==> src/rtl/booth_seq_ctrl.sv <==
// Sequential radix-2 Booth multiplier: control FSM, A/Q/q_1 shift registers, shared add/sub stage driver.
// Optional feature: define BOOTH_OPCNT_EN to add the op_count output (add/sub operations per multiply).
module booth_seq_ctrl #(
    parameter int WIDTH = 16,
    parameter int CNT_W = 5
) (
    input  logic                      clk,
    input  logic                      rst_n,
    input  logic                      start,
    input  logic signed [WIDTH-1:0]   mcand,
    input  logic signed [WIDTH-1:0]   mplier,
    output logic signed [WIDTH-1:0]   as_in1,
    output logic signed [WIDTH-1:0]   as_in2,
    output logic                      as_oper,
    input  logic signed [WIDTH-1:0]   as_out,
    output logic                      busy,
    output logic                      done,
    output logic signed [2*WIDTH-1:0] product
`ifdef BOOTH_OPCNT_EN
    ,
    output logic [CNT_W-1:0]          op_count
`endif
);

    typedef enum logic [1:0] {
        S_IDLE = 2'd0,
        S_RUN  = 2'd1,
        S_DONE = 2'd2
    } state_t;

    state_t                    r_state;
    state_t                    w_state_nxt;
    logic signed [WIDTH-1:0]   r_a;
    logic signed [WIDTH-1:0]   r_m;
    logic signed [WIDTH-1:0]   r_q;
    logic                      r_q1;
    logic [CNT_W-1:0]          r_cnt;
    logic                      r_done;
    logic signed [2*WIDTH-1:0] r_product;

    logic [1:0]                w_pair;
    logic                      w_addsub;
    logic                      w_accept;
    logic                      w_last;
    logic                      w_sgn;
    logic signed [WIDTH-1:0]   w_a_mid;
    logic signed [WIDTH-1:0]   w_a_shift;
    logic signed [WIDTH-1:0]   w_q_shift;

    // Sign to shift into A. The add/sub result msb is wrong when it overflowed,
    // so flip it in that case; with no add/sub the A msb is replicated.
    function automatic logic booth_sign(input logic a_msb, input logic m_msb,
                                        input logic oper, input logic out_msb,
                                        input logic active);
        logic ovf;
        ovf = (a_msb == (m_msb ^ oper)) && (out_msb != a_msb);
        return active ? (out_msb ^ ovf) : a_msb;
    endfunction

    assign w_pair    = {r_q[0], r_q1};
    assign w_addsub  = w_pair[1] ^ w_pair[0];
    assign w_accept  = (r_state == S_IDLE) && start;
    assign w_last    = (r_cnt == CNT_W'(1));
    assign w_a_mid   = w_addsub ? as_out : r_a;
    assign w_sgn     = booth_sign(r_a[WIDTH-1], r_m[WIDTH-1], as_oper, as_out[WIDTH-1], w_addsub);
    assign w_a_shift = {w_sgn, w_a_mid[WIDTH-1:1]};
    assign w_q_shift = {w_a_mid[0], r_q[WIDTH-1:1]};

    assign as_in1  = r_a;
    assign as_in2  = r_m;
    assign as_oper = (w_pair == 2'b10);
    assign busy    = (r_state != S_IDLE);
    assign done    = r_done;
    assign product = r_product;

    always_comb begin
        w_state_nxt = r_state;
        case (r_state)
            S_IDLE:  if (start) w_state_nxt = S_RUN;
            S_RUN:   if (w_last) w_state_nxt = S_DONE;
            S_DONE:  w_state_nxt = S_IDLE;
            default: w_state_nxt = S_IDLE;
        endcase
    end

    always_ff @(posedge clk or negedge rst_n) begin
        if (!rst_n) begin
            r_state   <= S_IDLE;
            r_a       <= '0;
            r_m       <= '0;
            r_q       <= '0;
            r_q1      <= 1'b0;
            r_cnt     <= '0;
            r_done    <= 1'b0;
            r_product <= '0;
        end else begin
            r_state <= w_state_nxt;
            r_done  <= (r_state == S_RUN) && w_last;
            if (w_accept) begin
                r_m   <= mcand;
                r_q   <= mplier;
                r_a   <= '0;
                r_q1  <= 1'b0;
                r_cnt <= CNT_W'(WIDTH);
            end else if (r_state == S_RUN) begin
                r_a   <= w_a_shift;
                r_q   <= w_q_shift;
                r_q1  <= r_q[0];
                r_cnt <= r_cnt - CNT_W'(1);
                if (w_last) r_product <= {w_a_shift, w_q_shift};
            end
        end
    end

`ifdef BOOTH_OPCNT_EN
    logic [CNT_W-1:0] r_opc_acc;
    logic [CNT_W-1:0] r_opc;

    // The final iteration's operation is folded in directly at the DONE entry edge.
    always_ff @(posedge clk or negedge rst_n) begin
        if (!rst_n) begin
            r_opc_acc <= '0;
            r_opc     <= '0;
        end else begin
            if (w_accept) begin
                r_opc_acc <= '0;
            end else if ((r_state == S_RUN) && w_addsub) begin
                r_opc_acc <= r_opc_acc + CNT_W'(1);
            end
            if ((r_state == S_RUN) && w_last) r_opc <= r_opc_acc + CNT_W'(w_addsub);
        end
    end

    assign op_count = r_opc;
`endif

endmodule

==> config.mk <==
export PLATFORM = ihp-sg13g2
export DESIGN_NAME = booth_seq_ctrl
export DESIGN_NICKNAME = d
export VERILOG_FILES = /design/src/rtl/booth_seq_ctrl.sv
export SDC_FILE = /design/constraint.sdc
export NUM_CORES = 1
export LEC_CHECK = 0
export ABC_CLOCK_PERIOD_IN_PS = 1300
export BUFFER_PORTS_ARGS = -buffer_cell sg13g2_buf_4
export CAP_MARGIN = 20
export CORE_AREA = 20 20 196 182
export DETAILED_ROUTE_END_ITERATION = 10
export DIE_AREA = 0 0 216 202
export SETUP_SLACK_MARGIN = 0.1
export SLEW_MARGIN = 20
export SYNTH_ARGS = -nofsm -noshare
export SYNTH_HDL_FRONTEND = slang
export SYNTH_SLANG_ARGS = --single-unit
==> constraint.sdc <==
create_clock -name clk -period 1.3 [get_ports clk]
set_input_delay 0.13 -clock clk [delete_from_list [all_inputs] [get_ports clk]]
set_output_delay 0.13 -clock clk [all_outputs]
set_load 0.01 [all_outputs]
# Word level (Yosys, flattened, before mapping)
# Index checks and enable logic that the tools add are counted.
# word_totals
latch_bits,0
rom_bits,0
mem_bits_rw,0
memories,0
word_cells,41
register_bits,89
# classes
eq_ne,7
div,0
reduce_logical,8
addsub,1
n_bitwise,4
n_shift,0
n_mux,13
multipliers,0
magnitude_cmp,0
# op_table
op,n
$mux 16,5
$mux 5,2
$eq 5x1->1 const B,1
$sub 5x1->5 const B,1
$mux 2,2
$ne 2x2->1 const B,2
$pmux 2 s2,1
$reduce_bool 2->1,2
$logic_and 1x1->1,3
$mux 1,3
$reduce_and 3->1,1
$xor 1x1->1,3
$eq 2x1->1 const B,1
$eq 2x2->1 const B,1
$logic_not 2->1,1
$reduce_and 2->1,1
$eq 1x1->1,1
$ne 1x1->1,1
$not 1->1,1

# Logic depth before layout (Yosys ltp)
# Gate-level depths: netlist of run 1.
# logic_depth
word_depth,8
depth_mapped,7
mapped_depth_nobuf,4

# Worst setup path after synthesis of run 1
# OpenSTA, ideal clock, no wires.
# synth_path
path_kind,reg-to-reg
start,register r_q[0]
end,"register r_product[30], in the netlist product[30]"
synth_period_minus_slack_ps,1122
arrival_ps,1000
path_stages_with_launch,5
required_ps,1178
setup_ps,122
path_slack_ps,178
n_path_buf,1
cell_sequence,dfrbpq_1 > xor2_1 > buf_8 > mux2_2 > mux2_1
# synth_via
elab_chain_len,2
# synth_rtl
element,line,text
start: declaration,35,logic signed [WIDTH-1:0] r_q;
start signal: assignment,101,r_q <= mplier;
start signal: assignment,107,r_q <= w_q_shift;
$xor 1x1->1,61,assign w_addsub = w_pair[1] ^ w_pair[0];
$mux 16,64,assign w_a_mid = w_addsub ? as_out : r_a;
end signal: assignment,110,"if (w_last) r_product <= {w_a_shift, w_q_shift};"
end: declaration,39,logic signed [2*WIDTH-1:0] r_product;
# No other way between the ends.
# A chain may end at the register's enable or synchronous reset.

# Worst setup path after layout of run 1
# layout_path
start,register r_state[0]
end,"register r_product[7], in the netlist product[7]"
# layout_via
elab_chain_len,4
word_cells_on_any_way,5
cone_classes,eq/ne: 1; bitwise: 1; reduce/logical: 3
# layout_rtl
element,line,text
start: declaration,31,state_t r_state;
start signal: assignment,97,r_state <= w_state_nxt;
$logic_not 2->1,62,assign w_accept = (r_state == S_IDLE) && start;
$logic_and 1x1->1,62,
$not 1->1 (no source line),n/a,
$reduce_and 3->1 (no source line) *,n/a,
# Every way passes the cells marked *; elsewhere a longest branch is shown, timed or not.

==> flow_summary.ini, run 1 <==
[run_status]
outcome = complete, but fails checks
violations = fanout limit

[finish]
multi_input_area_um2 = 2210
nets = 558
areaGrowthSynthToFinish_pct = 43.9
n_antenna_cell = 0
drive_gt1_share_pct = 32.4
regArea_um2 = 4360
fillerInstances = 1734
stdcell_area_um2 = 9860

[yosys]
synth_common_cells = 89 x dfrbpq_1, 51 x nand2_1, 35 x o21ai_1
yosysWarnings = 1
ys_types = 24
ys.flop_type = dfrbpq_1
synth_cells = 325
ys_top_cells_by_area = dfrbpq_1 64%, mux2_1 8.7%, nand2_1 5.4%, mux2_2 4.7%, o21ai_1 4.6%
synth.most_common_cell = dfrbpq_1
syn_area_um2 = 6850
syn_avg_cell_area_um2 = 21.1
synth-seq-cells = 89
synth_top_cell_area_share_pct = 63.6
ys_seq_area_share_pct = 63.6
yosysTopAreaCell = dfrbpq_1
syn_nets = 376

[die]
die_h_um = 202
num_rows = 42
core_um2 = 27900
die_area_um2 = 43600
taps = 0
ios = 118
initial_utilization_pct = 24.6
die_width_um = 216

[min_path]
hold_path_depth = 3
worstHoldEndpoint = r_q[15]$_DFFE_PN0P_
min_path_type = input port to register
hold_start = mplier[15]

[timing]
fmax_mhz = 853
worstMarginPinSlew_ns = 0.236
drv_slew = 0
rsz0062_at_grt = yes
tns_ns = 0
fin_crit_sh_pct = 90.1
slew_headroom_pct = 90.6
finalClockSkew_ns = 0.0123
period_minus_slack_ns = 1.17
drv_fanout = 1
timing_hold_violations_final = 0
setup_viol = 0

[global_route]
grt-ovfl-total = 0
antenna_found_initial = 0
grt_use_total_pct = 5.12
grt_pass1_wl_um = 24600
grt_pass1_vias = 3317
grt_max_degree = 17

[clock_network]
tritoncts = built
cts_root_buf = buf_8
clk_pin_slew_ns = 0.03
htreeDepth = 4
clkLatencyLatePin_ns = 0.31
cts_sinks = 89
clock_path_buffers = 2
cts-buffers-inserted = 17

[route]
metal3WireLength_um = 7780
first_iter_violations = 95
drc = 0
vias = 2994
metal2_length_um = 8680
drt_first_pass_iters = 4
vias_per_cell = 5.85
metal4_wirelength_um = 71
wire_per_inst_um = 32.3
ant_nets = 0
drt-total-wl_um = 16500

[place]
io_buffers = 117
dpl-instance-area_um2 = 8760
hpwl_um = 13100
gp_congestion = 0.571

[power]
p_leak_nw = 1210
irDropWorstVdd_mv = 16.3
p_per_area_nw_per_um2 = 1270

[critical_path]
endpoint_kind = register
cp_max_fo = 8
startpoint_type = register
criticalPathCategory = register to register
reg2reg_slack_ns = 0.13
required_ns = 1.46
reg2regPathDepth = 6
reg2reg_to = product[7]$_DFFE_PN0P_
reg2reg_from = r_state[0]$_DFFE_PN0P_
cp.arrival_ns = 1.33

[job]
maxCapViolCount = 0
==> area by class of cell <==
class	count	area share (%)
clock buffers	17	7.60
clock inverters	7	0.386
inverters	20	1.10
multi-input cells	196	22.4
flip-flops and latches	89	44.2
repair buffers	183	24.3
==> routing by layer <==
metal / track usage, % / share of wire, %
Metal3: 8.78 / 47
Metal4: 0 / 0.43
Metal5: 0 / 0
Metal2: 12.0 / 52
==> state kept, by name, indices dropped and copies added (netlist names) <==
register,flops
done,1
r_state,2
r_q1,1
as_in2,16
as_in1,16
r_q,16
product,32
r_cnt,5
==> worst max-delay path, stage by stage, from the launching register on <==
cell and delay (ns):
dfrbpq_1 0.19, nor2b_1 0.22, nand3_1 0.15, buf_2 0.12
buf_4 0.11, buf_2 0.12, o21ai_1 0.12
==> stage by stage <==
step	std cells	hold WS (ns)	power [mW]	utilization (%)	setup WS, ns
after global routing	512	0.00157	13.2	35.4	0.0733
final	512	0.0196	12.5	35.4	0.128
after global placement	469	0.277	9.76	31.4	0.191
after detailed placement	469	0.280	9.85	31.4	0.160
after floorplan	325	0.227	7.93	-	0.178
after CTS	501	0.000311	12.6	34.7	0.135
==> placed cells by master (no fill, tap or decap), drive strengths merged <==
master,synthesis,routed
nor2b,3,3
nor3,4,4
nor4,1,1
or2,2,2
xor2,1,1
and3,1,1
nand3b,1,1
o21ai,35,35
nand2,51,51
mux2,49,49
dlygate4sd3,0,17
nand3,24,24
and2,1,1
a21oi,2,2
inv,20,27
nor2,2,2
a22oi,15,15
buf,20,183
nand2b,2,2
a21o,2,2
dfrbpq,89,89
==> logic make-up after synthesis <==
kind of cell,share of synthesized area (%)
AOI/OAI and AO/OA,7.64
and+or+nand+nor,10.9
xor gates and xnor gates,0.212
DFF,63.6
muxes,13.4
buffers and inverters,4.21
==> worst max-delay path by stage <==
stage	start	endpoint	slack, ns	cells past startpoint
global route	r_state[0]$_DFFE_PN0P_	product[7]$_DFFE_PN0P_	0.07	6
global placement	r_state[0]$_DFFE_PN0P_	as_in2[5]$_DFFE_PN0P_	0.19	5
detailed placement	r_q1$_DFFE_PN0P_	product[23]$_DFFE_PN0P_	0.16	4
finish	r_state[0]$_DFFE_PN0P_	product[7]$_DFFE_PN0P_	0.13	6
floorplan	r_q[0]$_DFFE_PN0P_	product[30]$_DFFE_PN0P_	0.18	4
CTS	r_state[0]$_DFFE_PN0P_	product[7]$_DFFE_PN0P_	0.13	5
==> report_power, final <==
group / switching (mW) / total (mW) / internal (mW)
clock network: 0.861 / 2.72 / 1.86
logic: 1.69 / 3.80 / 2.11
registers: 0.544 / 6.02 / 5.47
total: 3.10 / 12.5 / 9.44
==> what timing repair did <==
action | CTS | global route
hold endpoints to repair | 8 | 9
hold buffers | 8 | 9
endpoints found under the setup margin | 0 | 20
gates resized for setup | 0 | 5
setup buffers | 0 | 2
(Power assumes the default switching activity.)
==> run 2: changes to the inputs <==
Settings changed: PLACE_DENSITY from default to 0.54.
==> flow_summary.ini, run 2 (synthesis gave the netlist of run 1 again) <==
[run_status]
outcome = complete, but fails checks
violations = fanout limit

[die]
die_area_um2 = 43600
die_width_um = 216
core_um2 = 27900
ios = 118
taps = 0
initial_utilization_pct = 24.6
die_h_um = 202
num_rows = 42

[clock_network]
cts_root_buf = buf_8
tritoncts = built
clkLatencyLatePin_ns = 0.30
cts_sinks = 89
htreeDepth = 4
clk_pin_slew_ns = 0.03
cts-buffers-inserted = 17
clock_path_buffers = 2

[finish]
n_antenna_cell = 0
nets = 551
fillerInstances = 1762
drive_gt1_share_pct = 33.1
fin_util_pct = 35.0
final_common_cell = buf_4
largest_reg_flops = 32
areaGrowthSynthToFinish_pct = 42.5
layout_common_cells = 124 x buf_4, 89 x dfrbpq_1, 51 x nand2_1, 35 x o21ai_1

[global_route]
grt_max_degree = 17
antenna_found_initial = 0
grt-ovfl-total = 0
grt_pass1_vias = 3162
grt_pass1_wl_um = 24000
grt_use_total_pct = 4.97

[timing]
finalClockSkew_ns = 0.0165
fmax_mhz = 872
drv_fanout = 1
slew_headroom_pct = 89.5
drv_slew = 0
tns_ns = 0
setup_viol = 0
period_minus_slack_ns = 1.15
worstMarginPinSlew_ns = 0.262
rsz0062_at_grt = yes
timing_hold_violations_final = 0
fin_crit_sh_pct = 88.2

[critical_path]
required_ns = 1.49
reg2reg_slack_ns = 0.15
reg2reg_from = r_cnt[1]$_DFFE_PN0P_
cp.arrival_ns = 1.33
endpoint_kind = register
reg2regPathDepth = 6
reg2reg_to = product[26]$_DFFE_PN0P_
criticalPathCategory = register to register
cp_max_fo = 8
startpoint_type = register

[route]
first_iter_violations = 123
vias_per_cell = 5.72
ant_nets = 0
drt_first_pass_iters = 4
wire_per_inst_um = 31.4
drt-total-wl_um = 15800
vias = 2888
drc = 0

[power]
p_leak_nw = 1210
p_per_area_nw_per_um2 = 1280
irDropWorstVdd_mv = 10.1

[min_path]
hold_path_depth = 2
hold_start = mcand[10]
min_path_type = input port to register
worstHoldEndpoint = as_in2[10]$_DFFE_PN0P_

[place]
io_buffers = 117
gp_congestion = 0.551
hpwl_um = 12700

[job]
maxCapViolCount = 0
run 2: critical path, stage by stage, from the launching register on:
cell and delay [ns]:
dfrbpq_1 0.20, nor3_1 0.18, nand3_1 0.16, buf_1 0.11
buf_4 0.10, buf_2 0.15, mux2_1 0.16
run 2: worst max-delay path by stage:
stage / start / endpoint / slack (ns) / depth (start not counted)
2_1_floorplan: r_q[0]$_DFFE_PN0P_ / product[30]$_DFFE_PN0P_ / 0.18 / 4
3_3_place_gp: r_q1$_DFFE_PN0P_ / r_q[15]$_DFFE_PN0P_ / 0.13 / 5
3_5_place_dp: r_cnt[1]$_DFFE_PN0P_ / product[5]$_DFFE_PN0P_ / 0.14 / 5
4_1_cts: r_cnt[1]$_DFFE_PN0P_ / product[5]$_DFFE_PN0P_ / 0.12 / 5
5_1_grt: r_q1$_DFFE_PN0P_ / r_q[15]$_DFFE_PN0P_ / 0.08 / 5
6_report: r_cnt[1]$_DFFE_PN0P_ / product[26]$_DFFE_PN0P_ / 0.15 / 6
run 2: per-layer routing:
metal | vias up | share of wire, % | routed length, um | global-route usage [%]
Metal5 | - | 0 | 0 | 0
Metal4 | 0 | 0.86 | 136 | 0
Metal3 | 24 | 47 | 7430 | 8.32
Metal1 | 1542 | - | - | -
Metal2 | 1322 | 52 | 8280 | 11.9
run 2: area by class of cell:
class | instances | area (um^2) | area share, %
sequential | 89 | 4360 | 44.6
timing repair buffer | 176 | 2310 | 23.6
multi-input combinational | 196 | 2200 | 22.6
clock buffer | 17 | 749 | 7.67
inverter | 20 | 109 | 1.11
clock inverter | 7 | 38.1 | 0.390
run 2: what timing repair did:
item,4_1_cts,5_1_grt
endpoints found under the setup margin,0,21
hold buffers,0,9
resized for setup,0,3
setup buffers,0,3
endpoints found under the hold margin,0,9
run 2: where the power goes:
part | internal (mW) | total (mW) | switching, mW
logic | 2.16 | 3.79 | 1.64
registers | 5.47 | 6.00 | 0.525
clock network | 1.86 | 2.72 | 0.859
run 2: metrics by stage:
| stage | area (um^2) | setup slack (ns) | hold WS, ns | total power [mW] | cells |
|---|---|---|---|---|---|
| floorplan | 6850 | 0.178 | 0.227 | 7.93 | 325 |
| global placement | 8800 | 0.132 | 0.277 | 9.79 | 469 |
| detailed placement | 8800 | 0.143 | 0.280 | 9.85 | 469 |
| CTS | 9590 | 0.124 | 0.00115 | 12.6 | 493 |
| global route | 9770 | 0.0840 | 0.000572 | 13.2 | 505 |
| finish | 9770 | 0.154 | 0.0257 | 12.5 | 505 |
==> run 3: changes to the inputs <==
Settings changed: BUFFER_PORTS_ARGS -buffer_cell sg13g2_buf_4 to -buffer_cell sg13g2_buf_2.
==> flow_summary.ini, run 3 (synthesis gave the netlist of run 1 again) <==
[critical_path]
max_stage_delay_ns = 0.21
cp.arrival_ns = 1.29
endpoint_kind = register
startpoint_type = register
crit_slowest_cell = nor3_1
path_buf_inv = 2
crit_chain = nor3_1 -> nand3_1 -> buf_4 -> buf_1 -> mux2_1
criticalPathCategory = register to register
required_ns = 1.47
cp_max_fo = 6
cp_top_family = simple AND/OR/NAND/NOR gates

[finish]
layout_common_cells = 122 x buf_2, 89 x dfrbpq_1, 51 x nand2_1, 40 x buf_1, 35 x o21ai_1
n_antenna_cell = 0
final_common_cell = buf_2
drive_gt1_share_pct = 31.6
fin_util_pct = 32.7
fillerInstances = 1809
largest_reg_flops = 32
areaGrowthSynthToFinish_pct = 33.0
final_cells = 506
nets = 552

[global_route]
grt_pass1_wl_um = 23500
antenna_found_initial = 0
grt-ovfl-total = 0
grt_max_degree = 17
grt_pass1_vias = 3193
grt_use_total_pct = 4.87

[job]
maxCapViolCount = 0

[route]
vias_per_cell = 5.76
vias = 2914
drt_first_pass_iters = 4
metal2_length_um = 8400
drt-total-wl_um = 15800
first_iter_violations = 118
metal4_wirelength_um = 141
drc = 0
wire_per_inst_um = 31.2
metal3WireLength_um = 7220
ant_nets = 0

[timing]
period_minus_slack_ns = 1.12
finalClockSkew_ns = 0.0143
rsz0062_at_grt = no
tns_ns = 0
fmax_mhz = 896
drv_slew = 0
timing_hold_violations_final = 0
setup_viol = 0
worstMarginPinSlew_ns = 0.248
fin_crit_sh_pct = 85.9
drv_fanout = 1
slew_headroom_pct = 90.1

[die]
initial_utilization_pct = 24.6
taps = 0
die_width_um = 216
num_rows = 42
core_um2 = 27900
die_area_um2 = 43600
ios = 118
die_h_um = 202

[power]
irDropWorstVdd_mv = 9.41
p_per_area_nw_per_um2 = 1310
p_leak_nw = 1240

[clock_network]
clk_pin_slew_ns = 0.03
tritoncts = built
clkLatencyLatePin_ns = 0.30
cts-buffers-inserted = 17
htreeDepth = 4
cts_root_buf = buf_8
clock_path_buffers = 2
cts_sinks = 89
postCtsSetupRepairBufs = 0

[min_path]
min_path_type = input port to register

[place]
io_buffers = 117
hpwl_um = 12500
gp_congestion = 0.549
placed_cells = 472

[run_status]
violations = fanout limit
outcome = complete, but fails checks
## run 3: cell types whose count changed in the layout (fill, tap and decap cells not counted), sizes merged
| cell | change |
|---|---|
| dlygate4sd3 | +1 |
## run 3: report_power, final
group          internal, mW  switching, mW  total (mW)
clock network          1.86          0.846        2.70
logic                  1.68           1.64        3.32
registers              5.47          0.482        5.95
## run 3: worst paths after layout
check                                   startpoint                      end  slack [ns]  depth (start not counted)
max                           r_cnt[1]$_DFFE_PN0P_  product[29]$_DFFE_PN0P_        0.18                          5
min in group asynchronous                    rst_n  product[29]$_DFFE_PN0P_        0.12                          1
max in group asynchronous                    rst_n     r_cnt[1]$_DFFE_PN0P_        0.80                          3
min reg2reg                product[12]$_DFFE_PN0P_  product[12]$_DFFE_PN0P_        0.28                          2
min                                       mcand[7]    as_in2[7]$_DFFE_PN0P_        0.03                          2
max reg2reg                   r_cnt[1]$_DFFE_PN0P_  product[29]$_DFFE_PN0P_        0.18                          5
## run 3: per-stage QoR
| step | power (mW) | hold WS (ns) | cell area, um^2 | setup WS (ns) |
|---|---|---|---|---|
| 6_report | 12.0 | 0.0261 | 9110 | 0.183 |
| 5_1_grt | 12.6 | 0.000114 | 9110 | 0.103 |
| 4_1_cts | 12.1 | 0.00247 | 8940 | 0.137 |
| 3_5_place_dp | 9.35 | 0.279 | 8160 | 0.149 |
| 3_3_place_gp | 9.28 | 0.274 | 8160 | 0.205 |
| 2_1_floorplan | 7.93 | 0.227 | 6850 | 0.178 |
## run 3: routing by layer
layer / global-route usage (%) / vias up / part of all wire (%)
Metal5: 0 / - / 0
Metal4: 0.0906 / 0 / 0.89
Metal3: 8.09 / 26 / 46
Metal2: 11.7 / 1342 / 53
Metal1: - / 1546 / -
## run 3: timing repair
action	4_1_cts	5_1_grt
endpoints found under the hold margin	0	10
resized for setup	0	3
hold buffers	0	10
endpoints found under the setup margin	0	11
## run 3: layout make-up
cell class              count  area, um^2  area share, %
clock buffers              17         749           8.22
inverters                  20         109           1.19
clock inverters             7        38.1          0.418
multi-input cells         196        2200           24.2
repair buffers            177        1650           18.1
flip-flops and latches     89        4360           47.8
## run 3: worst reg2reg max path: cells and delay by family (launching register included)
family	cells	stage delay [ns]
buffers and inverters	2	0.27
multiplexers	1	0.16
flip-flops	1	0.19
AND/OR/NAND/NOR	2	0.37
